## src/rtl/sram_ctrl_if.sv

```systemverilog
// Bus between the MEM-stage pipeline, the SRAM controller and the external
// 16-bit SRAM. The controller uses the slave modport; the pipeline side uses master.
interface sram_ctrl_if;
  logic        wr_en;
  logic        rd_en;
  logic [31:0] address;
  logic [31:0] write_data;
  logic [31:0] read_data;
  logic        ready;
  logic [17:0] sram_addr;
  logic [15:0] sram_dq_out;
  logic        sram_dq_oe;
  logic [15:0] sram_dq_in;
  logic        sram_we_n;

  modport master (
    output wr_en, rd_en, address, write_data, sram_dq_in,
    input  read_data, ready, sram_addr, sram_dq_out, sram_dq_oe, sram_we_n
  );

  modport slave (
    input  wr_en, rd_en, address, write_data, sram_dq_in,
    output read_data, ready, sram_addr, sram_dq_out, sram_dq_oe, sram_we_n
  );
endinterface

```

## src/rtl/sram_ctrl.sv

```systemverilog
// Splits each 32-bit pipeline access into two 16-bit SRAM half-accesses
// (low half, then high half), each lasting WAIT_CYCLES clock cycles.
module sram_ctrl #(
  parameter int          WAIT_CYCLES = 5,
  parameter logic [31:0] ADDR_BASE   = 32'd1024
) (
  input logic         clk,
  input logic         rst_n,
  sram_ctrl_if.slave  bus
);

  localparam logic [1:0] IDLE = 2'd0;
  localparam logic [1:0] LOW  = 2'd1;
  localparam logic [1:0] HIGH = 2'd2;
  localparam logic [1:0] DONE = 2'd3;

  localparam logic [3:0] LAST = 4'(WAIT_CYCLES - 1);

  logic [1:0]  state_reg, state_next;
  logic [3:0]  cnt_reg;
  logic [31:0] addr_reg;
  logic [31:0] data_reg;
  logic        wr_reg;
  logic [31:0] read_data_reg;

  logic        request;
  logic        in_phase;
  logic        phase_end;
  logic [16:0] word_idx;

  assign request   = bus.wr_en | bus.rd_en;
  assign in_phase  = (state_reg == LOW) || (state_reg == HIGH);
  assign phase_end = in_phase && (cnt_reg == LAST);
  // Address arithmetic wraps modulo 2^32; out-of-range words alias silently.
  assign word_idx  = 17'((addr_reg - ADDR_BASE) >> 2);

  always_comb begin
    state_next = state_reg;
    case (state_reg)
      IDLE:    if (request)   state_next = LOW;
      LOW:     if (phase_end) state_next = HIGH;
      HIGH:    if (phase_end) state_next = DONE;
      DONE:    state_next = IDLE;
      default: state_next = IDLE;
    endcase
  end

  always_ff @(posedge clk or negedge rst_n) begin
    if (!rst_n) begin
      state_reg     <= IDLE;
      cnt_reg       <= 4'd0;
      addr_reg      <= 32'd0;
      data_reg      <= 32'd0;
      wr_reg        <= 1'b0;
      read_data_reg <= 32'd0;
    end else begin
      state_reg <= state_next;
      cnt_reg   <= (in_phase && !phase_end) ? cnt_reg + 4'd1 : 4'd0;

      // Simultaneous wr_en and rd_en resolves to a write.
      if (state_reg == IDLE && request) begin
        addr_reg <= bus.address;
        data_reg <= bus.write_data;
        wr_reg   <= bus.wr_en;
      end

      if (!wr_reg && phase_end) begin
        if (state_reg == LOW) read_data_reg[15:0]  <= bus.sram_dq_in;
        else                  read_data_reg[31:16] <= bus.sram_dq_in;
      end
    end
  end

  always_comb begin
    bus.sram_addr   = 18'd0;
    bus.sram_dq_out = 16'd0;
    bus.sram_dq_oe  = 1'b0;
    bus.sram_we_n   = 1'b1;
    if (in_phase) begin
      bus.sram_addr = {word_idx, state_reg == HIGH};
      if (wr_reg) begin
        bus.sram_dq_out = (state_reg == HIGH) ? data_reg[31:16] : data_reg[15:0];
        bus.sram_dq_oe  = 1'b1;
        // Strobe rises on the final cycle so the SRAM commits with data still stable.
        bus.sram_we_n   = phase_end;
      end
    end
  end

  assign bus.read_data = read_data_reg;
  assign bus.ready     = !request || (state_reg == DONE);

endmodule

```

## src/flat_wrapper.sv

```systemverilog
// flat-port wrapper written by rule: the top's interface ports become plain ports
module sram_ctrl_flat 
#(
  parameter int          WAIT_CYCLES = 5,
  parameter logic [31:0] ADDR_BASE   = 32'd1024
)
  (clk, rst_n, bus_wr_en, bus_rd_en, bus_address, bus_write_data, bus_sram_dq_in, bus_read_data, bus_ready, bus_sram_addr, bus_sram_dq_out, bus_sram_dq_oe, bus_sram_we_n);
  sram_ctrl_if bus_i ();
  input logic clk;
  input logic rst_n;
  input wire logic [$bits(bus_i.wr_en)-1:0] bus_wr_en;
  input wire logic [$bits(bus_i.rd_en)-1:0] bus_rd_en;
  input wire logic [$bits(bus_i.address)-1:0] bus_address;
  input wire logic [$bits(bus_i.write_data)-1:0] bus_write_data;
  input wire logic [$bits(bus_i.sram_dq_in)-1:0] bus_sram_dq_in;
  output wire logic [$bits(bus_i.read_data)-1:0] bus_read_data;
  output wire logic [$bits(bus_i.ready)-1:0] bus_ready;
  output wire logic [$bits(bus_i.sram_addr)-1:0] bus_sram_addr;
  output wire logic [$bits(bus_i.sram_dq_out)-1:0] bus_sram_dq_out;
  output wire logic [$bits(bus_i.sram_dq_oe)-1:0] bus_sram_dq_oe;
  output wire logic [$bits(bus_i.sram_we_n)-1:0] bus_sram_we_n;
  assign bus_i.wr_en = bus_wr_en;
  assign bus_i.rd_en = bus_rd_en;
  assign bus_i.address = bus_address;
  assign bus_i.write_data = bus_write_data;
  assign bus_i.sram_dq_in = bus_sram_dq_in;
  assign bus_read_data = bus_i.read_data;
  assign bus_ready = bus_i.ready;
  assign bus_sram_addr = bus_i.sram_addr;
  assign bus_sram_dq_out = bus_i.sram_dq_out;
  assign bus_sram_dq_oe = bus_i.sram_dq_oe;
  assign bus_sram_we_n = bus_i.sram_we_n;
  sram_ctrl #(.WAIT_CYCLES(WAIT_CYCLES), .ADDR_BASE(ADDR_BASE)) u_core (.clk(clk), .rst_n(rst_n), .bus(bus_i));
endmodule
```

## config.mk

```make
export PLATFORM = ihp-sg13g2
export DESIGN_NAME = sram_ctrl_flat
export DESIGN_NICKNAME = d
export VERILOG_FILES = /design/src/rtl/sram_ctrl_if.sv /design/src/rtl/sram_ctrl.sv /design/src/flat_wrapper.sv
export SDC_FILE = /design/constraint.sdc
export NUM_CORES = 1
export LEC_CHECK = 0
export ABC_AREA = 1
export BUFFER_PORTS_ARGS = -buffer_cell sg13g2_buf_2
export CAP_MARGIN = 10
export CORE_UTILIZATION = 50
export CTS_CLUSTER_DIAMETER = 60
export DETAILED_ROUTE_END_ITERATION = 8
export PLACE_DENSITY = 0.81
export SYNTH_ARGS = -nofsm -noshare
export SYNTH_HDL_FRONTEND = slang
export SYNTH_SLANG_ARGS = --single-unit
```

## constraint.sdc

```tcl
create_clock -name clk -period 1.85 [get_ports clk]
set_clock_uncertainty 0.05 [all_clocks]
set_input_delay 0.555 -clock clk [delete_from_list [all_inputs] [get_ports clk]]
set_output_delay 0.555 -clock clk [all_outputs]
set_load 0.02 [all_outputs]
```

# After elaboration in Yosys (flattened, before gate mapping)

Cells that the tools add are included.

Bits in registers: 90
Bits of input ports: 84
Output and inout bits: 69
Logic and storage cells: 44

$add $sub $neg: 2
Equal/unequal tests: 7
Muxes and demuxes: 13
Bitwise operators: 2
Reductions and logical operators: 13

Operators with widths:

| operator                                                                | count |
|---|---|
| 16-bit two-way mux                                                      | 3 |
| 19-bit by 11-bit subtractor with 19-bit output, second input constant   | 1 |
| 18-bit two-way mux                                                      | 1 |
| 2-bit case mux with 4 select lines                                      | 1 |
| 2-bit two-way mux                                                       | 3 |
| 2-bit by 1-bit inequality test with 1-bit output, second input constant | 3 |
| 4-bit by 1-bit adder with 4-bit output, second input constant           | 1 |
| 2-bit equality test, second input constant                              | 2 |
| 4-bit by 3-bit equality test with 1-bit output, second input constant   | 1 |
| 1-bit logical AND                                                       | 4 |
| 1-bit two-way mux                                                       | 4 |
| 4-bit two-way mux                                                       | 1 |
| 2-bit AND reduction                                                     | 2 |
| 1-bit zero test                                                         | 3 |
| 3-bit AND reduction                                                     | 1 |
| 2-bit by 1-bit equality test with 1-bit output, second input constant   | 1 |
| 2-bit zero test                                                         | 1 |
| 1-bit logical OR                                                        | 2 |
| 1-bit inverter                                                          | 1 |
| 1-bit OR                                                                | 1 |

# Logic depth before layout (Yosys ltp)

Gate-level depths: netlist of run 1.

Depth after elaboration: 6
Mapped depth: 9
Depth with buffers taken out: 7

# Worst setup path after synthesis of run 1

OpenSTA, ideal clock, no wires.

Path kind: register to output
Start point: register u_core.state_reg[1]
End point: output bus_sram_dq_out[10]
Arrival time: 1050 ps
Required time: 1245 ps
Path slack: 195 ps
Cell stages (with the launch flop): 8
Path buffers: 1
Cell sequence: dfrbpq_1 inv_2 nor2_2 nor2_2 nor2_1 inv_2 buf_2 a21oi_1

Longest elaborated chain between the ends: 4
Elaborated cells on any way between the ends: 6
Classes of those cells: eq/ne: 2; mux: 3; reduce/logical: 1

RTL lines:

| item                     | line                             | source |
|---|---|---|
| start: declaration       | sram_ctrl.sv:19                  | `logic [1:0] state_reg, state_next;` |
| start signal: assignment | sram_ctrl.sv:57                  | `state_reg <= state_next;` |
| 2-bit equality test      | sram_ctrl.sv:32, sram_ctrl.sv:82 |  |
| 16-bit two-way mux       | sram_ctrl.sv:82                  | `bus.sram_dq_out = (state_reg == HIGH) ? data_reg[31:16] : data_reg[15:0];` |
| 16-bit two-way mux       | sram_ctrl.sv:81                  | `if (wr_reg) begin` |
| 16-bit two-way mux *     | sram_ctrl.sv:79                  | `if (in_phase) begin` |
| end: declaration         | flat_wrapper.sv:19               | `output wire logic [$bits(bus_i.sram_dq_out)-1:0] bus_sram_dq_out;` |

Every way passes the cells marked *; elsewhere a longest branch is shown, timed or not.

# Worst setup path after layout of run 1

Start point: register u_core.addr_reg[11]
End point: output bus_sram_addr[17]

Longest elaborated chain between the ends: 2

RTL lines:

| item                                           | line               | source |
|---|---|---|
| start: declaration                             | sram_ctrl.sv:21    | `logic [31:0] addr_reg;` |
| start signal: assignment                       | sram_ctrl.sv:62    | `addr_reg <= bus.address;` |
| 19-bit by 11-bit subtractor with 19-bit output | sram_ctrl.sv:35    | `assign word_idx = 17'((addr_reg - ADDR_BASE) >> 2);` |
| 18-bit two-way mux                             | sram_ctrl.sv:79    |  |
| end: declaration                               | flat_wrapper.sv:18 | `output wire logic [$bits(bus_i.sram_addr)-1:0] bus_sram_addr;` |

No other way between the ends.

==> impl_metrics.py, run 1 <==
metrics = {
    "pwr": {
        "total_power_mw": 7.97,
        "pwr-share-clk_pct": 14.2,
        "p_seq_share_pct": 50.5,
        "combPwrFrac_pct": 35.3,
        "swShare_pct": 27.5,
        "peakVddDrop_v": 0.0257,
        "p_leak_nw": 324,
        "p_per_area_nw_per_um2": 846,
        "p_int_mw": 5.78,
        "p_switching_mw": 2.19,
    },
    "global_routing": {
        "grt_start_max_net_pins": 17,
        "grt_antenna_before_repair": 0,
        "grt_pass1_vias": 3334,
        "grt_pass1_wl_um": 22000,
        "track_usage_pct": 8.29,
        "globalRouteOverflowTotal": 0,
    },
    "timing": {
        "fin_hold_ws_ps": 236,
        "worst_pin_slew_ps": 329,
        "hold_viol_final": 0,
        "fmax_mhz": 531,
        "rsz0062_at_grt": "true",
        "period_share_pct": 102,
        "drv_slew": 0,
        "fin_ws_ps": -34.3,
        "period_minus_slack_ps": 1880,
        "setup_viol": 3,
        "slew_headroom_pct": 86.9,
        "drv_fanout": 1,
    },
    "logic_synthesis": {
        "synth_commonest_cells": "dfrbpq_1, nand2_1, mux2_1",
        "synth.most_common_cell": "dfrbpq_1",
        "syn_area_sq_um": 7000,
        "yosysTopAreaCell": "dfrbpq_1",
        "synth_nets": 452,
        "synth_top_area_share_pct": 61.6,
        "ys_seq_area_share_pct": 61.6,
        "ys_ff_latch": 88,
        "synth_cell_types": 21,
        "synth_area_per_cell_sq_um": 19.0,
        "ys.flop_type": "dfrbpq_1",
        "synth_warnings": 1,
        "synthCells": 368,
        "synthTopCellsByArea": "dfrbpq_1, mux2_1, nand2_1, o21ai_1, a21oi_1",
    },
    "final_layout": {
        "drive_gt1_share_pct": 37.1,
        "fin_nets": 658,
        "final_cells": 580,
        "fillers": 620,
        "syn_to_final_growth_pct": 34.6,
        "diodes": 0,
    },
    "worst_setup_path": {
        "path_cells": "nor2_2 -> nand4_1 -> nor3_2 -> nand3_1 -> a21oi_2 -> buf_2",
        "crit_arrival_ps": 1280,
        "reg2reg_from": "u_core.state_reg[1]",
        "crit_path_max_fanout": 3,
        "endpoint_kind": "output pin",
        "crit_type": "reg2out",
        "startpoint": "u_core.addr_reg[11]",
        "cp_slowest_cell": "dfrbpq_2",
        "worst_ep_required_time_ps": 1240,
        "crit_family": "simple AND/OR/NAND/NOR gates",
        "start_kind": "flop",
        "critPathMaxStageDelay_ps": 190,
        "cp_num_buf_inv": 1,
    },
    "clocking": {
        "clkTransAtPathRegs_ps": 30,
        "htree_levels": 4,
        "clock-sinks": 88,
        "numCtsBuffers": 17,
        "cts_max_path_buffers": 2,
        "hold_buffers": 0,
        "cts_tree": "done",
        "root_buffer": "buf_4",
        "clock_latency_ps": 340,
    },
    "drt": {
        "ant_nets": 0,
        "routed_wl_um": 14800,
        "drt_iter0_markers": 128,
        "wl_per_cell_um": 25.5,
        "firstDrtPassIters": 4,
        "vias_per_cell": 5.39,
        "vias": 3127,
        "drc": 0,
    },
    "floorplanning": {
        "initial_core_util_pct": 52.3,
        "core_sq_um": 13400,
        "io-pin-count": 153,
        "die_area_sq_um": 23500,
        "die_h_um": 153,
        "n_tap_cell": 0,
        "num_rows": 30,
        "die_x_um": 153,
    },
    "status": {
        "run_status": "finished with violations",
        "violations": "fanout limit, setup timing",
    },
    "placed_design": {
        "routabilityCongestion": 0.562,
        "port_buffers": 137,
        "dp.cells": 533,
        "hpwl_um": 11400,
    },
    "job": {
        "drv_cap": 0,
    },
    "min_path": {
        "min_from": "u_core.bus.read_data[23]",
        "min_path_type": "reg2reg",
    },
}
[cell families after synthesis]
| group | count (synthesis) | share of synthesized area (%) |
|---|---|---|
| buffers and inverters | 53 | 5.39 |
| XOR/XNOR | 2 | 0.415 |
| flip-flops | 88 | 61.6 |
| AND/OR/NAND/NOR | 114 | 12.5 |
| multiplexers | 44 | 11.4 |
| AO/OA/AOI/OAI | 67 | 8.73 |
[power by group through the flow]
stage / clock (mW) / combinational, mW / sequential [mW]
3_3_place_gp: 0 / 2.29 / 4.01
4_1_cts: 1.16 / 2.46 / 4.02
2_1_floorplan: 0 / 1.35 / 4.11
3_5_place_dp: 0 / 2.36 / 4.04
5_1_grt: 1.23 / 3.02 / 4.09
6_report: 1.13 / 2.81 / 4.03
[worst min-delay path, delay by kind of cell (launching register included)]
| kind | cells | cell delay (ps) |
|---|---|---|
| flops | 1 | 180 |
| simple gates | 1 | 40 |
| compound gates | 1 | 40 |
[what timing repair did]
item                       4_1_cts  5_1_grt
pin swaps                        5        8
gates cloned                     0        0
setup endpoints to repair       32       25
setup buffers                    5       18
gates resized for setup         26       46
hold endpoints to repair         0        0
[path summary, 6_finish.rpt]
path	endpoint	slack, ps	cells past startpoint
worst max register to register	u_core.bus.read_data[0]	360	9
worst min-delay path	u_core.bus.read_data[23]	240	2
min in group asynchronous	u_core.bus.read_data[19]	410	1
worst max-delay path	bus_sram_addr[17]	-30	6
max in group asynchronous	u_core.bus.read_data[13]	840	3
worst min register to register	u_core.bus.read_data[23]	240	2
[routing by layer]
layer | global-route usage, % | vias up | wire length (um)
Metal5 | 0 | - | 0
Metal4 | 0 | 0 | 163
Metal3 | 13.3 | 46 | 6460
Metal2 | 20.8 | 1387 | 8140
Metal1 | - | 1694 | -
[metrics by stage]
stage                     utilization [%]  setup TNS (ps)  cell area [sq um]  setup WS [ps]
after floorplan                         -               0               7000            195
after global placement               62.8               0               8410            174
after detailed placement             62.8               0               8410            126
after CTS                            67.0           -57.0               8980          -17.3
after global routing                 70.4            -622               9430           -140
final                                70.4           -67.2               9430          -34.3
[cell type report]
class                      count  area, sq um  area share (%)
clock inverter                 8         43.5           0.462
clock buffer                  17          392            4.16
inverter                      34          207            2.19
sequential                    88         4320            45.8
timing repair buffer         206         2010            21.3
multi-input combinational    227         2460            26.1
[cell usage in the layout (no fill, tap or decap)]
master,n
nor2_2,7
inv_1,36
nand3_1,4
a21oi_2,20
nor2_1,11
dfrbpq_2,5
buf_16,1
inv_2,3
buf_2,141
nor3_2,1
nand2_2,2
mux2_1,44
xor2_1,1
nor3_1,2
buf_4,2
xnor2_1,1
a21oi_1,10
inv_4,3
buf_1,50
a21o_1,1
nand3b_1,1
buf_8,29
nand4_1,1
nor2b_2,1
nand2b_1,1
nand2_1,76
dfrbpq_1,83
nor2b_1,7
o21ai_1,36
Note: power is estimated with default switching activity, not from simulation.
==> run 2, diff against run 1 <==
Settings changed: PLACE_DENSITY 0.81 to 0.91.
==> impl_metrics.py, run 2 (synthesis results as in run 1) <==
metrics = {
    "min_path": {
        "min_path_type": "reg2reg",
        "min_from": "u_core.cnt_reg[0]",
    },
    "worst_setup_path": {
        "endpoint_kind": "output pin",
        "worst_ep_required_time_ps": 1240,
        "crit_type": "reg2out",
        "crit_path_max_fanout": 3,
        "reg2reg_from": "u_core.state_reg[0]",
        "startpoint": "u_core.addr_reg[11]",
        "crit_arrival_ps": 1250,
        "start_kind": "flop",
    },
    "drt": {
        "wl_per_cell_um": 26.8,
        "drt_iter0_markers": 191,
        "wl_metal2_um": 8330,
        "ant_nets": 0,
        "wl_metal3_um": 6880,
        "vias_per_cell": 5.62,
        "vias": 3238,
        "route.metal4.wl_um": 240,
        "firstDrtPassIters": 4,
        "routed_wl_um": 15400,
        "drc": 0,
    },
    "status": {
        "violations": "fanout limit, setup timing",
        "run_status": "finished with violations",
    },
    "global_routing": {
        "grt_pass1_wl_um": 23200,
        "grt_start_max_net_pins": 17,
        "globalRouteOverflowTotal": 0,
        "grt_pass1_vias": 3433,
        "track_usage_pct": 8.76,
        "grt_antenna_before_repair": 0,
    },
    "placed_design": {
        "pre_cts_slack_ps": 90.0,
        "routabilityCongestion": 0.570,
        "port_buffers": 137,
        "hpwl_um": 12100,
    },
    "final_layout": {
        "final_cell_mix": "buf_2, dfrbpq_1, nand2_1",
        "diodes": 0,
        "syn_to_final_growth_pct": 35.2,
        "drive_gt1_share_pct": 38.9,
        "fin_nets": 654,
        "layout_commonest_cell": "buf_2",
    },
    "timing": {
        "setup_viol": 1,
        "period_minus_slack_ps": 1850,
        "worst_pin_slew_ps": 248,
        "slew_headroom_pct": 90.1,
        "setup_tns_ps": -1.00,
        "rsz0062_at_grt": "true",
        "fmax_mhz": 540,
        "fin_hold_ws_ps": 217,
        "drv_slew": 0,
        "hold_viol_final": 0,
        "drv_fanout": 1,
        "period_share_pct": 100,
        "fin_ws_ps": -1.00,
    },
    "clocking": {
        "clock-sinks": 88,
        "htree_levels": 4,
        "clkTransAtPathRegs_ps": 40,
        "clock_latency_ps": 330,
        "root_buffer": "buf_4",
        "numCtsBuffers": 17,
        "cts_max_path_buffers": 2,
        "cts_tree": "done",
    },
    "floorplanning": {
        "n_tap_cell": 0,
        "initial_core_util_pct": 52.3,
        "die_h_um": 153,
        "die_area_sq_um": 23500,
        "num_rows": 30,
        "io-pin-count": 153,
        "die_x_um": 153,
        "core_sq_um": 13400,
    },
    "pwr": {
        "pwr-share-clk_pct": 14.1,
        "p_int_mw": 5.88,
        "p_leak_nw": 330,
        "combPwrFrac_pct": 36.4,
        "p_seq_share_pct": 49.5,
        "swShare_pct": 27.9,
        "p_switching_mw": 2.27,
        "peakVddDrop_v": 0.0141,
        "p_per_area_nw_per_um2": 861,
    },
    "job": {
        "drv_cap": 0,
    },
}
## run 2: changes by cell type in the layout (fill, tap and decap cells not counted), moves of 2 or more
cell	before	now
buf_1	50	44
buf_4	2	4
inv_1	36	34
inv_2	3	6
nor2b_1	7	1
nor2b_2	1	7
## run 2: cell type report
type | count | area (sq um)
sequential | 88 | 4320
clock inverter | 8 | 43.5
fill | 574 | 3920
timing repair buffer | 202 | 2030
multi-input combinational | 227 | 2480
inverter | 34 | 207
clock buffer | 17 | 392
## run 2: what timing repair did
| action | 4_1_cts | 5_1_grt |
|---|---|---|
| cloned | 0 | 0 |
| endpoints found under the setup margin | 28 | 27 |
| pin swaps | 10 | 9 |
| hold buffers | 0 | 0 |
| setup buffers | 14 | 8 |
| gates resized for setup | 26 | 52 |
## run 2: layer usage
layer | global-route usage [%] | up-vias | share of wire [%]
Metal5 | 0 | - | 0
Metal1 | - | 1686 | -
Metal3 | 14.2 | 54 | 45
Metal2 | 21.6 | 1498 | 54
Metal4 | 0.0968 | 0 | 1.6
## run 2: final timing paths
path                                            end  slack (ps)  cells past startpoint
min in group asynchronous  u_core.bus.read_data[15]         400                      1
max in group asynchronous   u_core.bus.read_data[7]         880                      3
max                               bus_sram_addr[16]          -1                      8
min reg2reg                       u_core.cnt_reg[0]         220                      1
min                               u_core.cnt_reg[0]         220                      1
max reg2reg                u_core.bus.read_data[21]         490                      7
## run 2: power by group through the flow
stage                     clock network, mW  logic, mW  registers, mW
after floorplan                           0       1.35           4.11
after global placement                    0       2.31           4.01
after detailed placement                  0       2.40           4.04
after CTS                              1.16       2.55           4.02
after global routing                   1.25       3.20           4.10
final                                  1.15       2.97           4.03
## run 2: metrics by stage
stage	std cells	utilization (%)	area (sq um)	total power [mW]
finish	576	70.7	9470	8.15
global route	576	70.7	9470	8.55
CTS	571	67.7	9070	7.73
detailed placement	532	62.9	8420	6.45
global placement	532	62.9	8420	6.32
floorplan	368	-	7000	5.46
## run 2: worst max-delay path, cell delays in order, from the launching register on
cell and delay, ps:
dfrbpq_2 190, nor2_2 60, nand4_1 170, nor3_2 150, buf_2 120, inv_2 40
nand2_2 30, a21oi_1 60, buf_2 110
==> run 3, diff against run 2 <==
Settings changed: CORE_UTILIZATION 50 to 29, PLACE_DENSITY 0.91 to 0.61, SKIP_LAST_GASP set to 1.
==> impl_metrics.py, run 3 (synthesis results as in run 1) <==
metrics = {
    "final_layout": {
        "final_cell_mix": "buf_2, dfrbpq_1, nand2_1",
        "area.sequential_sq_um": 4320,
        "fin_nets": 649,
        "fillers": 1445,
        "syn_to_final_growth_pct": 34.7,
        "drive_gt1_share_pct": 34.3,
        "layout_commonest_cell": "buf_2",
        "utilization_pct": 40.2,
        "postLayoutCellArea_sq_um": 9430,
        "multi_input_area_sq_um": 2370,
        "diodes": 0,
    },
    "global_routing": {
        "grt_pass1_wl_um": 24200,
        "globalRouteOverflowTotal": 0,
        "grt_antenna_before_repair": 0,
        "track_usage_pct": 6.00,
        "grt_start_max_net_pins": 17,
        "grt_pass1_vias": 3531,
    },
    "worst_setup_path": {
        "crit_type": "reg2out",
        "endpoint_kind": "output pin",
        "start_kind": "flop",
        "crit_path_max_fanout": 3,
        "crit_arrival_ps": 1190,
        "worst_ep_required_time_ps": 1240,
    },
    "floorplanning": {
        "die_h_um": 190,
        "die_x_um": 190,
        "num_rows": 40,
        "die_area_sq_um": 36300,
        "core_sq_um": 23400,
        "n_tap_cell": 0,
        "io-pin-count": 153,
        "initial_core_util_pct": 29.9,
    },
    "pwr": {
        "total_power_mw": 8.41,
        "peakVddDrop_v": 0.00559,
        "p_per_area_nw_per_um2": 891,
        "p_leak_nw": 941,
    },
    "clocking": {
        "clock-sinks": 88,
        "cts_tree": "done",
        "clkTransAtPathRegs_ps": 30,
        "root_buffer": "buf_8",
        "htree_levels": 4,
        "numCtsBuffers": 17,
        "cts_max_path_buffers": 2,
        "clock_latency_ps": 300,
    },
    "placed_design": {
        "port_buffers": 137,
        "hpwl_um": 12600,
        "routabilityCongestion": 0.575,
        "pre_cts_slack_ps": 106,
        "dpl_cell_area_sq_um": 8450,
    },
    "drt": {
        "routed_wl_um": 15700,
        "drc": 0,
        "vias_per_cell": 5.47,
        "firstDrtPassIters": 4,
        "vias": 3123,
        "ant_nets": 0,
        "wl_per_cell_um": 27.6,
        "drt_iter0_markers": 101,
    },
    "timing": {
        "drv_slew": 0,
        "period_minus_slack_ps": 1790,
        "worst_pin_slew_ps": 315,
        "setup_tns_ps": 0,
        "rsz0062_at_grt": "true",
        "period_share_pct": 96.9,
        "drv_fanout": 1,
        "setup_viol": 0,
        "fmax_mhz": 558,
        "fin_ws_ps": 56.6,
        "slew_headroom_pct": 87.5,
        "hold_viol_final": 0,
    },
    "job": {
        "drv_cap": 0,
    },
    "status": {
        "run_status": "finished with violations",
        "violations": "fanout limit",
    },
    "min_path": {
        "min_path_type": "reg2reg",
    },
}
-- run 3: final timing paths --
kind                                     startpoint                       end  slack [ps]  depth (start not counted)
max in group asynchronous                     rst_n       u_core.addr_reg[14]         820                          3
worst min-delay path              u_core.cnt_reg[0]         u_core.cnt_reg[0]         220                          1
worst min register to register    u_core.cnt_reg[0]         u_core.cnt_reg[0]         220                          1
min in group asynchronous                     rst_n         u_core.cnt_reg[1]         450                          1
worst max register to register  u_core.state_reg[1]  u_core.bus.read_data[10]         370                          9
worst max-delay path            u_core.addr_reg[11]         bus_sram_addr[17]          60                          8
-- run 3: timing repair --
| item | in CTS | in global routing |
|---|---|---|
| hold endpoints to repair | 0 | 0 |
| setup buffers | 4 | 4 |
| hold buffers | 0 | 0 |
| resized for setup | 12 | 23 |
| pin swaps | 6 | 7 |
| cloned | 0 | 0 |
| endpoints found under the setup margin | 28 | 32 |
-- run 3: cell type report --
cell class,instances,share of cell area (%)
multi-input combinational,227,25.1
clock inverter,8,0.462
clock buffer,17,7.94
inverter,34,2.06
sequential,88,45.8
timing repair buffer,197,18.7
-- run 3: routing by layer --
metal   routed length (um)  global-route usage, %  part of all wire [%]
Metal2                7310                   12.9                    46
Metal3                8250                   11.2                    52
Metal4                 174                      0                   1.1
Metal5                   2                      0                 0.013
-- run 3: report_power, final --
| group | switching, mW | total (mW) | internal, mW |
|---|---|---|---|
| clock | 0.592 | 1.90 | 1.31 |
| combinational | 1.32 | 2.49 | 1.17 |
| sequential | 0.296 | 4.02 | 3.72 |
| total | 2.21 | 8.41 | 6.20 |
-- run 3: metrics by stage --
stage               cells  hold slack [ps]
floorplan             368              196
global placement      537              207
detailed placement    538              214
CTS                   567              222
global route          571              247
finish                571              218
-- run 3: worst max-delay path, stage by stage (launching register included) --
cell and delay, ps:
dfrbpq_2 190, nor2_2 80, nand4_1 100, buf_2 110
nor3_2 120, nand2_2 80, nand2_1 60, a21oi_2 60
buf_2 100
